--- src/rtl/uart_pkg.sv ---
// Shared types and helpers for the UART receive control path: FSM states,
// line-status bit positions in the RX push word, and word-length decoding.
package uart_pkg;

  typedef enum logic [2:0] {
    IDLE   = 3'd0,
    START  = 3'd1,
    DATA   = 3'd2,
    PARITY = 3'd3,
    STOP   = 3'd4,
    CHECK  = 3'd5
  } rx_state_t;

  localparam int RX_BRK = 10;
  localparam int RX_FE  = 9;
  localparam int RX_PE  = 8;

  localparam logic [1:0] WLS_5 = 2'b00;
  localparam logic [1:0] WLS_6 = 2'b01;
  localparam logic [1:0] WLS_7 = 2'b10;
  localparam logic [1:0] WLS_8 = 2'b11;

  typedef struct packed {
    logic [1:0] wls;
    logic       pen;
    logic       eps;
    logic       sp;
  } rx_cfg_t;

  function automatic logic [2:0] last_data_bit(input logic [1:0] wls);
    return 3'd4 + {1'b0, wls};
  endfunction

  function automatic logic [7:0] data_mask(input logic [1:0] wls);
    return 8'hFF >> (WLS_8 - wls);
  endfunction

  // Stick parity forces the bit to ~eps; otherwise even/odd over the N data bits.
  function automatic logic parity_error(input logic [7:0] data,
                                        input logic [1:0] wls,
                                        input logic       received,
                                        input logic       eps,
                                        input logic       sp);
    logic expected;
    if (sp) begin
      expected = ~eps;
    end else begin
      expected = (^(data & data_mask(wls))) ^ ~eps;
    end
    return received != expected;
  endfunction

endpackage

--- src/rtl/uart_rx_sample_timer.sv ---
// Per-bit oversampling counter for the UART receiver: produces the three
// majority-vote strobes, the post-vote shift pulse and the end-of-bit wrap.
module uart_rx_sample_timer
  import uart_pkg::*;
#(
  parameter int OVERSAMPLE = 16,
  parameter int VOTE_TICK  = 7
) (
  input  logic pclk,
  input  logic presetn,
  input  logic baud_tick,
  input  logic active,
  input  logic load,
  output logic vote_en,
  output logic shift_pulse,
  output logic bit_done
);

  localparam int CW = $clog2(OVERSAMPLE);
  localparam logic [CW-1:0] LOAD_VAL   = CW'(2);
  localparam logic [CW-1:0] VOTE_FIRST = CW'(VOTE_TICK);
  localparam logic [CW-1:0] VOTE_LAST  = CW'(VOTE_TICK + 2);
  localparam logic [CW-1:0] LAST_TICK  = CW'(OVERSAMPLE - 1);

  logic [CW-1:0] tick_cnt_q, tick_cnt_d;
  logic          shift_pulse_q, shift_pulse_d;
  logic          at_vote;

  assign at_vote = (tick_cnt_q >= VOTE_FIRST) && (tick_cnt_q <= VOTE_LAST);

  // Load value of 2 absorbs the two ticks the vote register needs to see the falling edge.
  always_comb begin
    tick_cnt_d = tick_cnt_q;
    if (load) begin
      tick_cnt_d = LOAD_VAL;
    end else if (!active) begin
      tick_cnt_d = '0;
    end else if (baud_tick) begin
      tick_cnt_d = (tick_cnt_q == LAST_TICK) ? '0 : tick_cnt_q + CW'(1);
    end
  end

  always_comb begin
    shift_pulse_d = baud_tick && active && !load && (tick_cnt_q == VOTE_LAST);
  end

  always_ff @(posedge pclk or negedge presetn) begin
    if (!presetn) begin
      tick_cnt_q    <= '0;
      shift_pulse_q <= 1'b0;
    end else begin
      tick_cnt_q    <= tick_cnt_d;
      shift_pulse_q <= shift_pulse_d;
    end
  end

  assign vote_en     = baud_tick && active && at_vote;
  assign shift_pulse = shift_pulse_q;
  assign bit_done    = baud_tick && active && (tick_cnt_q == LAST_TICK);

endmodule

--- src/rtl/uart_receiver_ctrl.sv ---
// UART receive control FSM: frames start/data/parity/stop bits from the 16x
// baud tick, strobes the vote/shift datapath and pushes {status, data} to the RX FIFO.
module uart_receiver_ctrl
  import uart_pkg::*;
#(
  parameter int OVERSAMPLE = 16,
  parameter int VOTE_TICK  = 7
) (
  input  logic        pclk,
  input  logic        presetn,
  input  logic        baud_tick,
  input  logic        rx_en,
  input  logic [1:0]  wls,
  input  logic        pen,
  input  logic        eps,
  input  logic        sp,
  input  logic        rx_data,
  input  logic [7:0]  rsr_data,
  input  logic        received_parity,
  input  logic        frame_error,
  input  logic        all_zero,
  output logic        voting_shift_en,
  output logic        receive_shift_en,
  output logic        error_check,
  output logic        rx_push,
  output logic [10:0] rx_push_data,
  output logic        rx_busy
);

  rx_state_t   state_q, state_d;
  logic [2:0]  bit_cnt_q, bit_cnt_d;
  rx_cfg_t     cfg_q, cfg_d;
  logic        rx_push_q, rx_push_d;
  logic [10:0] rx_push_data_q, rx_push_data_d;

  logic        in_frame;
  logic        start_det;
  logic        false_start;
  logic        vote_en;
  logic        shift_pulse;
  logic        bit_done;
  logic        cap_brk;
  logic        cap_pe;
  logic [7:0]  cap_data;

  assign in_frame    = (state_q == START) || (state_q == DATA) ||
                       (state_q == PARITY) || (state_q == STOP);
  assign start_det   = (state_q == IDLE) && rx_en && !rx_data;
  assign false_start = (state_q == START) && rx_data;

  uart_rx_sample_timer #(
    .OVERSAMPLE (OVERSAMPLE),
    .VOTE_TICK  (VOTE_TICK)
  ) u_timer (
    .pclk        (pclk),
    .presetn     (presetn),
    .baud_tick   (baud_tick),
    .active      (in_frame && rx_en),
    .load        (start_det),
    .vote_en     (vote_en),
    .shift_pulse (shift_pulse),
    .bit_done    (bit_done)
  );

  // IDLE votes every tick to catch the start edge; in-frame only the three mid-bit ticks vote.
  assign voting_shift_en  = presetn && rx_en && ((state_q == IDLE) ? baud_tick : vote_en);
  assign receive_shift_en = shift_pulse && in_frame && rx_en && !false_start;
  assign error_check      = (state_q == CHECK);
  assign rx_busy          = (state_q != IDLE);

  assign cap_brk  = all_zero;
  assign cap_pe   = cfg_q.pen &&
                    parity_error(rsr_data, cfg_q.wls, received_parity, cfg_q.eps, cfg_q.sp);
  assign cap_data = cap_brk ? 8'h00 : rsr_data;

  always_comb begin
    state_d        = state_q;
    bit_cnt_d      = bit_cnt_q;
    cfg_d          = cfg_q;
    rx_push_d      = 1'b0;
    rx_push_data_d = rx_push_data_q;
    if (!rx_en) begin
      state_d = IDLE;
    end else begin
      unique case (state_q)
        IDLE: begin
          if (!rx_data) begin
            state_d   = START;
            bit_cnt_d = 3'd0;
            cfg_d.wls = wls;
            cfg_d.pen = pen;
            cfg_d.eps = eps;
            cfg_d.sp  = sp;
          end
        end
        START: begin
          if (shift_pulse && rx_data) begin
            state_d = IDLE;
          end else if (bit_done) begin
            state_d   = DATA;
            bit_cnt_d = 3'd0;
          end
        end
        DATA: begin
          if (bit_done) begin
            if (bit_cnt_q == last_data_bit(cfg_q.wls)) begin
              state_d = cfg_q.pen ? PARITY : STOP;
            end else begin
              bit_cnt_d = bit_cnt_q + 3'd1;
            end
          end
        end
        PARITY: begin
          if (bit_done) begin
            state_d = STOP;
          end
        end
        // Only the first stop bit is sampled; leaving early lets the next start be seen.
        STOP: begin
          if (receive_shift_en) begin
            state_d = CHECK;
          end
        end
        CHECK: begin
          state_d                = IDLE;
          rx_push_d              = 1'b1;
          rx_push_data_d         = '0;
          rx_push_data_d[RX_BRK] = cap_brk;
          rx_push_data_d[RX_FE]  = frame_error;
          rx_push_data_d[RX_PE]  = cap_pe;
          rx_push_data_d[7:0]    = cap_data;
        end
        default: begin
          state_d = IDLE;
        end
      endcase
    end
  end

  always_ff @(posedge pclk or negedge presetn) begin
    if (!presetn) begin
      state_q        <= IDLE;
      bit_cnt_q      <= 3'd0;
      cfg_q          <= '0;
      rx_push_q      <= 1'b0;
      rx_push_data_q <= '0;
    end else begin
      state_q        <= state_d;
      bit_cnt_q      <= bit_cnt_d;
      cfg_q          <= cfg_d;
      rx_push_q      <= rx_push_d;
      rx_push_data_q <= rx_push_data_d;
    end
  end

  assign rx_push      = rx_push_q;
  assign rx_push_data = rx_push_data_q;

endmodule

--- config.mk ---
export PLATFORM = asap7
export DESIGN_NAME = uart_receiver_ctrl
export DESIGN_NICKNAME = d
export VERILOG_FILES = /design/src/rtl/uart_pkg.sv /design/src/rtl/uart_rx_sample_timer.sv /design/src/rtl/uart_receiver_ctrl.sv
export SDC_FILE = /design/constraint.sdc
export NUM_CORES = 1
export LEC_CHECK = 0
export BUFFER_PORTS_ARGS = -buffer_cell BUFx2_ASAP7_75t_R
export CAP_MARGIN = 10
export CORE_UTILIZATION = 56
export CORNER = TC
export CTS_CLUSTER_SIZE = 24
export DETAILED_ROUTE_END_ITERATION = 6
export GPL_TIMING_DRIVEN = 0
export PLACE_DENSITY = 0.78
export SYNTH_ARGS = -nofsm -noshare
export SYNTH_HDL_FRONTEND = slang
export SYNTH_SLANG_ARGS = --single-unit
--- constraint.sdc ---
# times in ps, capacitances in fF
create_clock -name pclk -period 310 [get_ports pclk]
set_clock_uncertainty 5 [all_clocks]
set_input_delay 31 -clock pclk [delete_from_list [all_inputs] [get_ports pclk]]
set_output_delay 31 -clock pclk [all_outputs]
set_load 1 [all_outputs]
==> impl_metrics.ini <==
[sta]
max-slew-margin-rel_pct = 59.8
period_share_pct = 98.2
hold_viol_final = 3
fin_hold_ws_ps = -0.599
finalSetupViolations = 0
fin_setup_tns_ps = 0
maxSlewViolCount = 0
rsz0062_at_grt = yes
min_period_ps = 304
clock.fmax_ghz = 3.29
worst_pin_slew_ps = 129

[route]
dr.pass1.iters = 3
wl_m3_um = 244
m2_length_um = 185
m4WireLength_um = 52
route.detailed.drc = 0
ant_nets = 0
vias_per_cell = 6.34
routed_wl_um = 508
wire_per_inst_um = 1.58
vias = 2043
drtIter0Drc = 35

[global_routing]
grtUsageTotal_pct = 8.30
grt.m4_usage_pct = 1.82
m3_usage_pct = 16.4
gr-max-usage-layer = M2
grt_max_degree = 30
grt_use_m2_pct = 19.0
grt_pass1_wl_um = 821
grt_pass1_vias = 1850
gr-total-overflow = 0

[floorplan]
core-area_um2 = 43.0
chipWidth_um = 8.71
ios = 37
start_util_pct = 58.6
dieArea_um2 = 75.9
die_h_um = 8.71
rows = 24

[synthesis]
synth_cell_types = 38
syn_area_per_cell_um2 = 0.139
yosysWarningCount = 1
synth.area.top_cells = DFFASRHQNx1 42%, AO21x1 8.0%, AND3x1 6.6%
synth_commonest_cells = 28 x DFFASRHQNx1, 28 x INVx1, 23 x AO21x1, 19 x AND3x1, 9 x NAND2x1
synth_ff_type = DFFASRHQNx1
synth_seq_cells = 28
postSynth.asyncResetShare_pct = 100
synth_top_cell_area_share_pct = 42.1
ys_seq_area_share_pct = 42.1
synth_cells = 181
synth_top_area_cell = DFFASRHQNx1
syn_area_um2 = 25.2

[finish]
drive_above_1_share_pct = 39.4
fillCellCount = 236
area_growth_pct = 30.0
nNetsFinal = 296
final_core_util_pct = 76.3
antenna_cells = 0

[setup_path]
end_kind = output pin
crit_arrival_ps = 268
start_kind = flop
path_class = flop to output pin
crit_fanout = 3
rr_endpoint = state_q[0]$_DFFE_PN0P_
rr_worst_depth = 7
r2r_slack_ps = 14
cp_data_required_time_ps = 274
r2r_start = state_q[1]$_DFFE_PN0P_

[power]
p_leak_nw = 23.7
p_per_area_nw_per_um2 = 13800
peakVddDrop_mv = 3.45

[clocking]
clk_pin_slew_worst_paths_ps = 47
cts_inserted_buffers = 3
cts.sinks = 28
cts_root_buffer = BUFx2
htree_levels = 1
clockBufferDepth = 2
clk_latency_ps = 53
cts_tree = done

[status]
violations = negative hold slack
outcome = finished with violations

[min_path]
holdCritPathClass = input pin to asynchronous set/reset pin

[placement]
hpwl_um = 359
place_congestion = 0.532
numPortBuffers = 36

[run]
cap_violations = 0
what timing repair did:
action | CTS | global route
setup endpoints to repair | 1 | 3
setup buffers | 4 | 6
pin swaps | 1 | 2
endpoints found under the hold margin | 42 | 2
gates resized for setup | 1 | 3
hold buffers | 15 | 2
cells by family after synthesis:
| group | share of synthesized area (%) |
|---|---|
| DFF | 42.1 |
| other | 0.173 |
| and+or+nand+nor | 22.0 |
| adders and majority gates | 0.520 |
| xor gates and xnor gates | 8.38 |
| buffers and inverters | 8.26 |
| AOI/OAI and AO/OA | 18.7 |
worst max-delay path: stages, from the launching register on:
cell	delay [ps]
DFFASRHQNx1	77
INVx2	17
AND3x1	29
AO21x1	19
MAJx2	23
AND4x1	30
BUFx3	19
worst max-delay path by stage:
| stage | from | to | slack, ps | cells past startpoint |
|---|---|---|---|---|
| after global routing | u_timer.tick_cnt_q[3]$_DFFE_PN0P_ | voting_shift_en | -5 | 6 |
| after CTS | state_q[0]$_DFFE_PN0P_ | receive_shift_en | 0.8 | 6 |
| final | u_timer.tick_cnt_q[3]$_DFFE_PN0P_ | voting_shift_en | 6 | 6 |
| after floorplan | state_q[0]$_DFFE_PN0P_ | state_q[0]$_DFFE_PN0P_ | 35 | 7 |
| after detailed placement | state_q[1]$_DFFE_PN0P_ | state_q[0]$_DFFE_PN0P_ | 23 | 7 |
| after global placement | state_q[1]$_DFFE_PN0P_ | state_q[0]$_DFFE_PN0P_ | 24 | 7 |
routing by layer:
| layer | part of all wire, % | vias up |
|---|---|---|
| M1 | - | 773 |
| M5 | 5.1 | 0 |
| M2 | 36 | 1097 |
| M4 | 10 | 27 |
| M3 | 48 | 146 |
| M6 | 0 | 0 |
| M7 | 0 | - |
report_power, final:
group	internal (mW)	switching (mW)	leakage [nW]	total [mW]
Combinational	0.135	0.119	19.2	0.254
Clock	0.0115	0.0326	0.281	0.0441
Sequential	0.130	0.0236	4.27	0.154
state kept, by name (all words and copies together), names as in the netlist:
name,flops
rx_push_data,11
cfg_q,5
u_timer.tick_cnt_q,4
bit_cnt_q,3
state_q,3
rx_push,1
u_timer.shift_pulse,1
placed cells by master (no fill, tap or decap), types with 4 or more instances in the layout:
master / Yosys / final
OR3x1: 5 / 5
NAND2x1: 9 / 9
DFFASRHQNx1: 28 / 28
AOI21x1: 4 / 4
BUFx3: 1 / 11
AND4x1: 5 / 5
BUFx2: 3 / 58
AO21x1: 23 / 23
XNOR2x2: 6 / 6
AND3x1: 19 / 19
AND2x2: 5 / 4
OA211x2: 6 / 6
XOR2x2: 5 / 5
INVx1: 28 / 27
TIEHIx1: 1 / 28
layout make-up:
class                      count  area (um^2)  share of cell area [%]
sequential                    28         10.6                    32.3
timing repair buffer          63         4.75                    14.5
inverter                      31         1.50                    4.58
clock buffer                   3        0.219                   0.666
clock inverter                 1       0.0729                   0.222
tap                           48         1.40                    4.26
multi-input combinational    115         12.6                    38.2
tie                           28         1.22                    3.73
buffer                         5        0.481                    1.47
metrics by stage:
step	total power, mW	instances	area, um^2	worst slack, ps
final	0.452	322	32.8	5.72
after global routing	0.468	322	32.8	-5.28
after global placement	0.384	292	30.4	24.0
after floorplan	0.337	208	26.4	35.4
after CTS	0.444	315	32.2	0.774
after detailed placement	0.386	292	30.4	23.5
Note: power is estimated with default switching activity, not from simulation.
